$ cat src/rtl/wave_voice_bank.sv
// wave_voice_bank: multi-voice square/saw/triangle/sine generator with a registered mix
// and a single-slot config port whose updates land only on waveform period boundaries.
module wave_voice_bank #(
    parameter int NUM_VOICES = 3,
    parameter int PRD_W      = 32,
    parameter int STEP_BITS  = 5,
    parameter int SAMPLE_W   = 4,
    parameter int OUT_W      = 6
) (
    input  logic             clk,
    input  logic             reset,
    input  logic             cfg_valid,
    output logic             cfg_ready,
    input  logic [2:0]       cfg_voice,
    input  logic [PRD_W-1:0] cfg_period,
    input  logic [1:0]       cfg_wave,
    input  logic             cfg_en,
    output logic [OUT_W-1:0] mix,
    output logic [3:0]       active_cnt
);
    localparam int STEPS = 1 << STEP_BITS;
    localparam int MAX   = (1 << SAMPLE_W) - 1;

    // Q28 Taylor series on a first-quadrant angle keeps the zero crossings and peaks exact.
    function automatic logic [STEPS*SAMPLE_W-1:0] sine_tab();
        logic [STEPS*SAMPLE_W-1:0] tab;
        longint a, s, term, v;
        int q;
        tab = '0;
        for (int p = 0; p < STEPS; p++) begin
            q = p % (STEPS / 4);
            if ((p / (STEPS / 4)) % 2 == 1) q = STEPS / 4 - q;
            a = 64'sd1686629713 * longint'(q) / longint'(STEPS);
            s = a;
            term = a;
            for (int k = 1; k < 7; k++) begin
                term = -((((term * a) >>> 28) * a) >>> 28) / longint'(2 * k * (2 * k + 1));
                s = s + term;
            end
            if (p >= STEPS / 2) s = -s;
            v = (longint'(MAX) * ((64'sd1 <<< 28) + s) + (64'sd1 <<< 28)) >>> 29;
            tab[p*SAMPLE_W +: SAMPLE_W] = v[SAMPLE_W-1:0];
        end
        return tab;
    endfunction

    localparam logic [STEPS*SAMPLE_W-1:0] SINE = sine_tab();

    logic                  pend, pend_en;
    logic [2:0]            pend_voice;
    logic [PRD_W-1:0]      pend_period;
    logic [1:0]            pend_wave;
    logic [NUM_VOICES-1:0] en, apply;
    logic [SAMPLE_W-1:0]   samp [NUM_VOICES];
    logic [OUT_W-1:0]      sum;
    logic [3:0]            cnt;

    for (genvar g = 0; g < NUM_VOICES; g++) begin : g_voice
        logic                 on, tick;
        logic [PRD_W-1:0]     per, dv, shr, step_len;
        logic [1:0]           wv;
        logic [STEP_BITS-1:0] ph;
        logic [SAMPLE_W-1:0]  tri_v;
        assign shr      = per >> STEP_BITS;
        assign step_len = shr == '0 ? PRD_W'(1) : shr;
        assign tick     = on && dv == step_len - PRD_W'(1);
        assign apply[g] = pend && pend_voice == 3'(g) && (!on || (tick && &ph));
        assign tri_v    = ph[STEP_BITS-2 -: SAMPLE_W];
        assign en[g]    = on;
        assign samp[g]  = !on ? '0 :
                          wv == 2'd0 ? {SAMPLE_W{ph[STEP_BITS-1]}} :
                          wv == 2'd1 ? ph[STEP_BITS-1 -: SAMPLE_W] :
                          wv == 2'd2 ? (ph[STEP_BITS-1] ? ~tri_v : tri_v) :
                          SINE[int'(ph)*SAMPLE_W +: SAMPLE_W];
        always_ff @(posedge clk or posedge reset) begin
            if (reset) begin
                on  <= 1'b0;
                per <= '0;
                wv  <= '0;
                ph  <= '0;
                dv  <= '0;
            end else if (apply[g]) begin
                on  <= pend_en;
                per <= pend_period;
                wv  <= pend_wave;
                ph  <= '0;
                dv  <= '0;
            end else if (tick) begin
                ph  <= ph + STEP_BITS'(1);
                dv  <= '0;
            end else if (on) begin
                dv  <= dv + PRD_W'(1);
            end
        end
    end

    always_comb begin
        sum = '0;
        cnt = '0;
        for (int k = 0; k < NUM_VOICES; k++) begin
            sum = sum + OUT_W'(samp[k]);
            cnt = cnt + 4'(en[k]);
        end
    end

    assign cfg_ready = !pend;

    always_ff @(posedge clk or posedge reset) begin
        if (reset) begin
            pend        <= 1'b0;
            pend_en     <= 1'b0;
            pend_voice  <= '0;
            pend_period <= '0;
            pend_wave   <= '0;
            mix         <= '0;
            active_cnt  <= '0;
        end else begin
            mix        <= sum;
            active_cnt <= cnt;
            if (cfg_valid && cfg_ready) begin
                pend        <= {1'b0, cfg_voice} < 4'(NUM_VOICES);
                pend_en     <= cfg_en;
                pend_voice  <= cfg_voice;
                pend_period <= cfg_period;
                pend_wave   <= cfg_wave;
            end else if (|apply) begin
                pend <= 1'b0;
            end
        end
    end
endmodule
$ cat config.mk
export PLATFORM = asap7
export DESIGN_NAME = wave_voice_bank
export DESIGN_NICKNAME = d
export VERILOG_FILES = /design/src/rtl/wave_voice_bank.sv
export SDC_FILE = /design/constraint.sdc
export NUM_CORES = 1
export LEC_CHECK = 0
export BUFFER_PORTS_ARGS = -buffer_cell BUFx2_ASAP7_75t_R
export CAP_MARGIN = 5
export CORE_MARGIN = 1.2
export CORE_UTILIZATION = 40
export CORNER = TC
export DETAILED_ROUTE_END_ITERATION = 10
export PLACE_DENSITY = 0.66
export SKIP_CTS_REPAIR_TIMING = 1
export SLEW_MARGIN = 20
export SYNTH_ARGS = -nofsm -noshare
export SYNTH_HDL_FRONTEND = slang
export SYNTH_SLANG_ARGS = --single-unit
$ cat constraint.sdc
# times in ps, capacitances in fF
create_clock -name clk -period 820 [get_ports clk]
set_input_delay 0 -clock clk [delete_from_list [all_inputs] [get_ports clk]]
set_output_delay 0 -clock clk [all_outputs]
set_load 0.5 [all_outputs]
## Yosys cells after proc, flatten, opt, wreduce, memory -nomap -nowiden

Cells that the tools add are included.

| word-level totals | value |
|---|---|
| register bits after elaboration | 264 |
| output and inout bits | 11 |
| word-level logic and storage cells | 126 |

| operators by class | value |
|---|---|
| add/subtract/negate cells | 13 |
| magnitude comparators | 1 |
| equality and inequality tests | 11 |
| shift-type cells | 3 |
| mux-type cells | 35 |
| bitwise operators | 3 |
| reduce and logical (&&, ||, !) cells | 38 |

Operator list:

| operator | count |
|---|---|
| $shiftx 128x8->4 const A | 3 |
| $mux 32 | 9 |
| $add 32x1->32 const B | 3 |
| $eq 32x32->1 | 3 |
| $logic_not 32->1 | 3 |
| $sub 27x1->28 const B | 3 |
| $mux 27 | 3 |
| $mux 4 | 15 |
| $mux 5 | 6 |
| $add 5x1->5 const B | 3 |
| $reduce_and 5->1 | 3 |
| $logic_and 1x1->1 | 13 |
| $not 4->4 | 3 |
| $reduce_bool 3->1 | 3 |
| $reduce_bool 2->1 | 4 |
| $add 5x4->6 | 1 |
| $eq 2x1->1 const B | 3 |
| $eq 2x2->1 const B | 3 |
| $logic_not 2->1 | 3 |
| $add 4x4->5 | 1 |
| $logic_not 1->1 | 4 |
| $add 2x1->3 | 1 |
| $eq 3x1->1 const B | 1 |
| $eq 3x2->1 const B | 1 |
| other kinds (6) | 9 |

## Longest topological paths before layout

Gate-level depths: netlist (run 1).

| logic depth | value |
|---|---|
| word-level depth | 11 |
| mapped depth | 14 |
| depth with buffers taken out | 12 |

## Worst setup path after synthesis (run 1)

OpenSTA, ideal clock, no wires.

| timing path | value |
|---|---|
| path type | register to register |
| start | reg g_voice[2].per[10] |
| end | reg g_voice[2].ph[4] |
| setup time | 8.1 ps |
| arrival time | 503.8 ps |
| slack | 308.1 ps |
| stages on the path, launching flop included | 12 |
| path buffers | 2 |
| path through | DFFASRHQNx1 -> AND5x2 -> AND4x1 -> BUFx2 -> AND5x1 -> XNOR2x2 -> OR5x1 -> OR4x1 -> OR5x1 -> BUFx3 -> OR5x1 -> AND3x1 |

| on the way | value |
|---|---|
| cells in the longest elaborated chain, start to end | 9 |
| elaborated cells on any way between the ends | 10 |
| classes of those cells | add/sub (1); eq/ne (1); mux (2); reduce/logical (6) |

RTL lines:

| what | RTL line | source |
|---|---|---|
| start: declaration | 60 | `logic [PRD_W-1:0] per, dv, shr, step_len;` |
| start signal: assignment | 84 | `per <= pend_period;` |
| $logic_not 32->1 | 65 | `assign step_len = shr == '0 ? PRD_W'(1) : shr;` |
| $mux 27 * | 65 |  |
| $sub 27x1->28 * | 66 | `assign tick = on && dv == step_len - PRD_W'(1);` |
| $eq 32x32->1 * | 66 |  |
| $logic_and 1x1->1 * | 66 |  |
| $logic_and 1x1->1 | 67 | `assign apply[g] = pend && pend_voice == 3'(g) && (!on \|\| (tick && &ph));` |
| $logic_or 1x1->1 | 67 |  |
| $logic_and 1x1->1 | 67 |  |
| $mux 5 / $reduce_bool 2->1 (equally long branches) | n/a |  |
| end signal: assignment | 89 | `ph <= ph + STEP_BITS'(1);` |
| end: declaration | 62 | `logic [STEP_BITS-1:0] ph;` |

Mark *: on every way between the ends. The rest lies on a longest branch, timed or not.
A chain may end at the register's enable or synchronous reset.

## Worst setup path in the final report (run 1)

| timing path | value |
|---|---|
| start | reg g_voice[1].per[5] |
| end | reg g_voice[1].dv[9] |

| on the way | value |
|---|---|
| cells in the longest elaborated chain, start to end | 9 |
| elaborated cells on any way between the ends | 11 |
| classes of those cells | add/sub (1); eq/ne (1); mux (3); reduce/logical (6) |

RTL lines:

| what | RTL line | source |
|---|---|---|
| start: declaration | 60 |  |
| start signal: assignment | 84 |  |
| $logic_not 32->1 | 65 |  |
| $mux 27 * | 65 |  |
| $sub 27x1->28 * | 66 |  |
| $eq 32x32->1 * | 66 |  |
| $logic_and 1x1->1 * | 66 |  |
| $logic_and 1x1->1 | 67 |  |
| $logic_or 1x1->1 | 67 |  |
| $logic_and 1x1->1 | 67 |  |
| $reduce_bool 3->1 (no source line) / $mux 32 (equally long branches) | n/a |  |
| end signal: assignment | 92 | `dv <= dv + PRD_W'(1);` |
| end: declaration | 60 |  |

Marked as above.

==> out/metrics.cfg, run 1 <==
[status]
status=finished, violations left
violations=negative hold slack

[floorplan]
dieHeight_um=27.05
io_pins=52
die_w_um=27.05
dieArea_um2=731.4
fp-row-count=90
initial_utilization_pct=40.69
coreArea_um2=597.1

[synthesis]
yosys.area_share.xor_xnor_pct=10.96
synth_comb_area_leader=simple AND/OR/NAND/NOR gates
synthTopCellsByCount=DFFASRHQNx1 (243), AND3x1 (159), AOI21x1 (105)
synth.avg_cell_area_um2=0.1447
yosysTopAreaCell=DFFASRHQNx1
yosys.area_share.adder_pct=0.5881
ys_top_cells_by_area=DFFASRHQNx1 (38%), XNOR2x2 (5.8%), AND3x1 (5.7%)
synthFlopType=DFFASRHQNx1
synth-compound-area-share_pct=19.22
syn-cell-area_um2=243.0
ys.warnings.count=1
ys_ff_latch=243
seq_area_frac_synth_pct=37.91
synth_cell_types=42
synth-simple-area-share_pct=26.18
synthCells=1679
post-synth-top-area-fraction_pct=37.91
post-synth-top-count-cell=DFFASRHQNx1
async_reset_ff_share_pct=100.0

[setup_path]
cp_data_arrival_time_ps=719
critical-path-top-delay-family=compound AO/OA/AOI/OAI gates
crit_path_top_delay_cell=DFFASRHQNx1
cp-end-kind=register
start_kind=register
path_buf_inv=0
critPathMaxFanout=32
cpMostUsedCell=OA211x2
crit_path_max_incr_delay_ps=93
critPathRequiredTime_ps=899
critPathKind=register to register
crit_chain=AND4x1, NAND3x1, OA211x2, AO21x1, XNOR2x2, AND5x1, AO31x2, AOI21x1, OA211x2

[routing]
routed_wl_mm=5.309
vias=17418
drt-initial-drc-count=494
viasPerCell=7.828
drc=0
wl_per_cell_um=2.386
drtAntennaViolNets=0
dr.pass1.iters=4

[timing]
post-route-period-util_pct=78.09
rsz0062_at_grt=no
hold_violations=2
final-max-slew-violation-count=0
fin_ws_ps=179.6
clock.fmax_mhz=1562
worstMarginPinSlew_ps=236.2
setup_viol=0
relSlewSlack_pct=26.19
tns_ps=0
finClkSkew_ps=9.354
hold_ws_ps=-1.519
min_period_ps=640.4

[global_route]
gr-total-overflow=0
grt_max_degree=103
grt_pass1_wl_mm=7.962
grt_pass1_vias=14685
grt_use_total_pct=8.219

[layout]
syn_to_final_growth_pct=11.98
fill_cells=2803
drive_gt1_share_pct=32.47
final_nets=2083
diodes=0

[place]
hpwl_mm=3.782
io_buffers=44
place.gp.congestion=0.6099
place_ws_ps=197.9

[clock_network]
cts.clk_slew.worst_paths_ps=20
cts_buffers=16
cts_tree=done
clock_latency_ps=88
clock-sinks=243
cts_root_buffer=BUFx8
clockBufferDepth=3
htree_levels=1

[flow_run]
drv_cap=0

[power_and_ir_drop]
peakVddDrop_v=0.002138
leakage_nw=193.6
power_per_cell_area_nw_per_um2=6281

[worst_hold_path]
hold_class=input pin to async pin

## cells in the final DEF (no fill, tap or decap), types with 3 or more instances in the layout
cell	instances
OA21x2	87
DFFASRHQNx1	243
AO31x2	7
INVx1	90
AND3x1	159
NAND3x1	21
AO21x1	51
AND5x1	19
AO221x1	4
OR3x1	78
NOR3x1	8
INVx4	3
OA31x2	7
OR4x1	35
TIEHIx1	243
AO22x1	5
AND4x1	77
OA211x2	53
NAND2x1	100
AND2x2	66
AO32x1	6
AOI211x1	8
BUFx16f	14
OAI21x1	54
OR5x1	21
XNOR2x2	88
FAx1	7
INVx3	3
AOI22x1	5
AND5x2	3
XOR2x2	77
BUFx3	7
NOR2x1	37
AOI21x1	105
BUFx8	6
OR2x2	40
BUFx2	192
## path summary, 6_finish.rpt
check,start,cells after the start,end,slack (ps)
min in group clk,cfg_period[16],6,pend_period[16]$_DFFE_PP0P_,3
setup reg to reg,g_voice[1].per[5]$_DFFE_PP0P_,9,g_voice[1].dv[9]$_DFFE_PP0P_,180
hold / removal,reset,6,mix[2]$_DFF_PP0_,-2
hold reg to reg,g_voice[1].per[29]$_DFFE_PP0P_,1,g_voice[1].per[29]$_DFFE_PP0P_,65
max in group asynchronous,reset,6,g_voice[2].dv[0]$_DFFE_PP0P_,742
setup / recovery,g_voice[1].per[5]$_DFFE_PP0P_,9,g_voice[1].dv[9]$_DFFE_PP0P_,180
## flip-flops by register name, summed over array words and instances, names as in the netlist
register	flops
g_voice.per	81
pend	1
active_cnt	2
pend_en	1
g_voice.wv	6
g_voice.ph	15
g_voice.dv	96
g_voice.on	3
mix	6
pend_period	27
pend_voice	3
pend_wave	2
## per-layer routing
| layer | track usage [%] | routed length, µm |
|---|---|---|
| M2 | 20.90 | 2115 |
| M3 | 16.71 | 2701 |
| M4 | 1.343 | 421 |
| M5 | 1.004 | 71 |
| M6 | 0 | 0 |
| M7 | 0 | 0 |
## worst reg2reg max path, stage delays in order, from the launching register on
cell	delay (ps)
DFFASRHQNx1	93
AND4x1	84
NAND3x1	48
OA211x2	59
AO21x1	27
XNOR2x2	30
AND5x1	42
AO31x2	73
AOI21x1	85
OA211x2	91
## through the flow
stage          instance area [µm²]  power [W]  cells  utilization, %
2_1_floorplan                253.6   0.001298   1922               -
3_3_place_gp                 254.6   0.001379   2048           42.64
3_5_place_dp                 254.6   0.001390   2048           42.64
4_1_cts                      261.1   0.001670   2076           43.73
5_1_grt                      272.1   0.001765   2225           45.57
6_report                     272.1   0.001709   2225           45.57
## cells by family (layout without fill, tap and decap cells)
kind of cell	count (synthesis)	in the layout
and+or+nand+nor	664	664
AOI/OAI and AO/OA	399	399
DFF	243	243
buffers and inverters	198	321
xor gates and xnor gates	166	166
adders and majority gates	7	7
other	2	245
## where the power goes
part	internal, W	switching, W	leakage, nW
Sequential	0.000454	0.000217	39.9
Combinational	0.000417	0.000340	144
Clock	0.000148	0.000133	9.52
## layout make-up
| class | instances | area, µm² | share of cell area [%] |
|---|---|---|---|
| timing repair buffer | 202 | 15.08 | 5.541 |
| clock inverter | 8 | 0.9331 | 0.3430 |
| tie | 245 | 10.72 | 3.939 |
| clock buffer | 20 | 5.570 | 2.047 |
| sequential | 243 | 92.12 | 33.86 |
| tap | 180 | 5.249 | 1.929 |
| multi-input combinational | 1236 | 138.4 | 50.86 |
| inverter | 91 | 4.024 | 1.479 |
Note: power is estimated with default switching activity, not from simulation.
==> run 2, diff against run 1 <==
--- a/config.mk
+++ b/config.mk
@@ -11,7 +11,7 @@
 export CORE_UTILIZATION = 40
 export CORNER = TC
 export DETAILED_ROUTE_END_ITERATION = 10
-export PLACE_DENSITY = 0.66
+export PLACE_DENSITY = 0.68
 export SKIP_CTS_REPAIR_TIMING = 1
 export SLEW_MARGIN = 20
 export SYNTH_ARGS = -nofsm -noshare
==> constraint.sdc (replaced) <==
# times in ps, capacitances in fF
create_clock -name clk -period 510 [get_ports clk]
set_input_delay 0 -clock clk [delete_from_list [all_inputs] [get_ports clk]]
set_output_delay 0 -clock clk [all_outputs]
set_load 0.5 [all_outputs]
==> run 2 against run 1 <==
  * The flow now finishes without violations
  * Total power rose by 70%
  * Critical path type unchanged
  * Clock power is 57% higher
  * Cell area rose by 5.1%
  * Hold slack improved by 6.7 ps
  * Critical endpoint is now g_voice[0].per[28]$_DFFE_PP0P_
  * Sequential power rose by 42%
  * First-iteration DRC count down 9.5%
  * Sequential cell count unchanged
  * Highest routed layer unchanged
==> out/metrics.cfg, run 2 (synthesis results as in run 1) <==
[global_route]
grt_util_m4_pct=1.181
groute.layer.m2.usage_pct=20.86
grt_pass1_vias=15673
grt_pass1_wl_mm=8.266
grt_max_degree=93
grt_use_total_pct=8.512
use_m3_pct=17.93
gr-total-overflow=0
busiest_layer=M2

[clock_network]
cts_buffers=16
clock-sinks=243
clockBufferDepth=3
cts.clk_slew.worst_paths_ps=17
cts_tree=done
htree_levels=1
clock_latency_ps=87
cts_root_buffer=BUFx8

[timing]
fin_ws_ps=4.584
hold_ws_ps=5.146
finClkSkew_ps=9.023
worstMarginPinSlew_ps=245.0
final-max-slew-violation-count=0
hold_violations=0
post-route-period-util_pct=99.10
min_period_ps=505.4
clock.fmax_mhz=1979
tns_ps=0
setup_viol=0
relSlewSlack_pct=23.44

[layout]
drive_gt1_share_pct=37.41
top_regs=g_voice.dv: 96 flops, g_voice.per: 81 flops, pend_period: 27 flops
layout_common_cells=DFFASRHQNx1 (243), TIEHIx1 (243), BUFx2 (205)
diodes=0
final_nets=2238
stdcell_count=2380
fin_util_pct=47.89
syn_to_final_growth_pct=17.67
fill_cells=2878
largest_reg_flops=96
largest-register=g_voice.dv

[setup_path]
cp-end-kind=register
start_kind=register
critPathKind=register to register
path_buf_inv=2
cp_data_arrival_time_ps=571
crit_path_top_delay_cell=DFFASRHQNx1
critical-path-top-delay-family=simple AND/OR/NAND/NOR gates
critPathMaxFanout=28
crit_path_max_incr_delay_ps=61
r2r_start=g_voice[0].per[20]$_DFFE_PP0P_
critPathRequiredTime_ps=575
crit_chain=AND5x1, AND5x2, AND3x2, BUFx3, NAND3x1, AO22x1, OR5x1, OR4x1, BUFx6f, OA211x2, AOI21x1
startpoint=g_voice[0].per[20]$_DFFE_PP0P_

[place]
io_buffers=44
place_ws_ps=9.264
dp.cells=2187
place.gp.congestion=0.6133
hpwl_mm=4.043

[flow_run]
drv_cap=0

[routing]
routed_wl_mm=5.557
drt-initial-drc-count=447
wirelength_m2_mm=2.105
dr.pass1.iters=4
routed-wl-m3_mm=2.888
vias=18302
wl_m4_um=451
wl_per_cell_um=2.335
viasPerCell=7.690
drtAntennaViolNets=0
drc=0

[floorplan]
io_pins=52
coreArea_um2=597.1
dieHeight_um=27.05
dieArea_um2=731.4
initial_utilization_pct=40.69
die_w_um=27.05
fp-row-count=90

[status]
status=finished, final reports clean

[worst_hold_path]
hp-start=cfg_period[9]
hold_class=input pin to register

[power_and_ir_drop]
peakVddDrop_v=0.003825
power_per_cell_area_nw_per_um2=10170
leakage_nw=217.2

==> run 2: changes by cell type in the layout (fill, tap and decap cells not counted), moves of 2 or more <==
cell,previous run,this run
AND4x1,77,75
AND4x2,0,2
BUFx2,192,205
BUFx3,7,142
BUFx6f,2,9
INVx4,3,1
INVx6,1,3
==> run 2: worst min-delay path, stage by stage <==
cell	delay (ps)
BUFx2	15
BUFx2	17
BUFx2	17
BUFx2	17
OA21x2	22
BUFx2	17
==> run 2: layout make-up <==
type                    instances  area [µm²]  share of cell area [%]
flip-flops and latches        243       92.12                   32.22
multi-input cells            1236       138.6                   48.46
repair buffers                357       29.16                   10.20
clock inverters                 7      0.6415                  0.2244
inverters                      91       4.053                   1.418
clock buffers                  21       5.409                   1.892
well taps                     180       5.249                   1.836
tie cells                     245       10.72                   3.748
==> run 2: worst paths after layout <==
kind	endpoint	slack [ps]	depth (start not counted)
worst min-delay path	pend_period[9]$_DFFE_PP0P_	5	6
min in group asynchronous	g_voice[1].dv[20]$_DFFE_PP0P_	15	7
worst max register to register	g_voice[0].per[28]$_DFFE_PP0P_	5	11
max in group asynchronous	g_voice[2].dv[10]$_DFFE_PP0P_	372	8
worst max-delay path	g_voice[0].per[28]$_DFFE_PP0P_	5	11
worst min register to register	g_voice[1].per[29]$_DFFE_PP0P_	65	1
==> run 2: power by group <==
part	internal (W)	leakage [nW]	total, W	switching (W)
Clock	0.000228	9.09	0.000441	0.000213
Combinational	0.000806	168	0.00152	0.000710
Sequential	0.000729	39.9	0.000950	0.000221
Total	0.00176	217	0.00291	0.00114
==> run 2: metal layers <==
layer  vias up  part of all wire, %
M1        6742                    -
M2       10449                   38
M3        1030                   52
M4          81                  8.1
M5           0                  2.0
M6           0                    0
M7           -                    0
==> run 2: per-stage QoR <==
| step | area [µm²] | power, W |
|---|---|---|
| 2_1_floorplan | 253.6 | 0.002084 |
| 3_3_place_gp | 267.3 | 0.002382 |
| 3_5_place_dp | 267.3 | 0.002402 |
| 4_1_cts | 273.4 | 0.002841 |
| 5_1_grt | 285.9 | 0.003003 |
| 6_report | 285.9 | 0.002908 |
==> run 3, diff against run 2 <==
--- a/config.mk
+++ b/config.mk
@@ -7,11 +7,12 @@
 export LEC_CHECK = 0
 export BUFFER_PORTS_ARGS = -buffer_cell BUFx2_ASAP7_75t_R
 export CAP_MARGIN = 5
+export CORE_ASPECT_RATIO = 0.6
 export CORE_MARGIN = 1.2
 export CORE_UTILIZATION = 40
 export CORNER = TC
 export DETAILED_ROUTE_END_ITERATION = 10
-export PLACE_DENSITY = 0.68
+export PLACE_DENSITY = 0.66
 export SKIP_CTS_REPAIR_TIMING = 1
 export SLEW_MARGIN = 20
 export SYNTH_ARGS = -nofsm -noshare
==> constraint.sdc (replaced) <==
# times in ps, capacitances in fF
create_clock -name clk -period 610 [get_ports clk]
set_input_delay 0 -clock clk [delete_from_list [all_inputs] [get_ports clk]]
set_output_delay 0 -clock clk [all_outputs]
set_load 0.5 [all_outputs]
==> run 3 against run 2 <==
  * Critical path depth down 2
  * Critical endpoint is now g_voice[0].ph[2]$_DFFE_PP0P_
  * Count of clock-buffer cells in the layout down 4
  * Core utilization down 2.0 points
  * Final cell count down 4.8%
  * Sequential power down 5.7%
  * Cell area down 3.8%
  * Register-to-register slack better by 13 ps
  * Global-route usage up 0.50 points
  * Die area up 0.53%
  * Highest routed layer is now M6
==> out/metrics.cfg, run 3 (synthesis results as in run 1) <==
[clock_network]
clock_latency_ps=92
clock-sinks=243
cts_tree=done
cts_buffers=15
cts_root_buffer=BUFx8
clockBufferDepth=3
htree_levels=1
cts.clk_slew.worst_paths_ps=23

[setup_path]
cp-end-kind=register
cp-endpoint=g_voice[0].ph[2]$_DFFE_PP0P_
reg2reg_setup_slack_ps=18
cp_data_arrival_time_ps=670
ff2ff_path_depth=9
critPathKind=register to register
critPathMaxFanout=35
start_kind=register
r2r-end=g_voice[0].ph[2]$_DFFE_PP0P_
critPathRequiredTime_ps=688
startpoint=g_voice[0].per[5]$_DFFE_PP0P_
r2r_start=g_voice[0].per[5]$_DFFE_PP0P_

[layout]
diodes=0
top_regs=g_voice.dv: 96 flops, g_voice.per: 81 flops, pend_period: 27 flops
stdcell_count=2265
layout_common_cells=DFFASRHQNx1 (243), TIEHIx1 (243), BUFx2 (214)
fin_util_pct=45.84
drive_gt1_share_pct=33.89
syn_to_final_growth_pct=13.22
largest-register=g_voice.dv
final_nets=2128
largest_reg_flops=96

[routing]
drc=0
viasPerCell=8.160
wl_per_cell_um=2.639
routed_wl_mm=5.977
drt-initial-drc-count=470
vias=18482
dr.pass1.iters=5
drtAntennaViolNets=0

[power_and_ir_drop]
finalPower_w=0.002317
p_int_w=0.001355
seqPwrFrac_pct=38.7
p_sw_share_pct=41.51
peakVddDrop_v=0.003300
switching_power_w=0.0009616
p_comb_share_pct=46.5
leakage_nw=197.9
power_per_cell_area_nw_per_um2=8421
clkPwrFrac_pct=14.8

[floorplan]
coreArea_um2=600.1
dieArea_um2=735.3
initial_utilization_pct=40.49
io_pins=52
fp-row-count=70
dieHeight_um=21.49
die_w_um=34.22

[timing]
worstMarginPinSlew_ps=258.9
post-route-period-util_pct=97.10
finClkSkew_ps=10.88
rsz0062_at_grt=no
hold_violations=0
relSlewSlack_pct=19.09
min_period_ps=592.3
setup_viol=0
hold_ws_ps=4.485
tns_ps=0
clock.fmax_mhz=1688
final-max-slew-violation-count=0

[flow_run]
drv_cap=0

[global_route]
grt_util_m4_pct=4.062
grt_use_total_pct=9.014
use_m3_pct=14.28
grt_max_degree=98
busiest_layer=M2
groute.layer.m2.usage_pct=25.60
gr-total-overflow=0
grt_pass1_vias=14808
grt_pass1_wl_mm=8.538

[place]
dp.cells=2070
place.gp.congestion=0.6235
io_buffers=44
hpwl_mm=4.349

[status]
status=finished, final reports clean

[worst_hold_path]
hold_class=input pin to register

==> run 3: cell count changes in the layout (fill, tap and decap cells not counted), sizes merged <==
cell	before	now
BUF	378	265
CKINVDC	0	2
==> run 3: through the flow <==
step / instance area (µm²) / setup slack, ps
after floorplan: 253.6 / 98.11
after global placement: 256.8 / 32.15
after detailed placement: 256.8 / 28.92
after CTS: 262.7 / 19.29
after global routing: 275.1 / 2.178
final: 275.1 / 17.72
==> run 3: final cells by class <==
cell class                 count  area [µm²]
clock buffer                  17       4.520
fill                        2899       325.0
multi-input combinational   1236       138.4
tie                          245       10.72
timing repair buffer         248       18.87
tap                          176       5.132
inverter                      91       4.053
clock inverter                 9       1.298
sequential                   243       92.12
==> run 3: critical path, cell delays in order (launching register included) <==
cell         delay [ps]
DFFASRHQNx1          87
AND3x1               43
AND5x2               52
AND3x1               64
AOI21x1              28
OR4x1                41
OR5x1                47
OR4x1                67
OA21x2               73
OA211x2              67
==> run 3: routing by layer <==
| layer | part of all wire, % | wire length [µm] |
|---|---|---|
| M7 | 0 | 0 |
| M6 | 0.13 | 8 |
| M5 | 0.99 | 59 |
| M4 | 14 | 866 |
| M3 | 42 | 2503 |
| M2 | 42 | 2539 |
==> run 3: worst min-delay path by stage <==
stage	startpoint	end	depth (start not counted)
floorplan	cfg_voice[2]	pend$_DFFE_PP0P_	2
global placement	cfg_period[22]	pend_period[22]$_DFFE_PP0P_	2
detailed placement	cfg_period[14]	pend_period[14]$_DFFE_PP0P_	2
CTS	cfg_period[14]	pend_period[14]$_DFFE_PP0P_	2
global route	cfg_period[28]	pend_period[28]$_DFFE_PP0P_	6
finish	cfg_period[27]	pend_period[27]$_DFFE_PP0P_	6
==> run 3: power by group through the flow <==
stage	Clock [W]	Combinational (W)	Sequential (W)
floorplan	0	0.000951	0.000791
global placement	0	0.000999	0.000893
global route	0.000361	0.00112	0.000904
detailed placement	0	0.00101	0.000896
finish	0.000344	0.00108	0.000896
CTS	0.000347	0.00101	0.000886
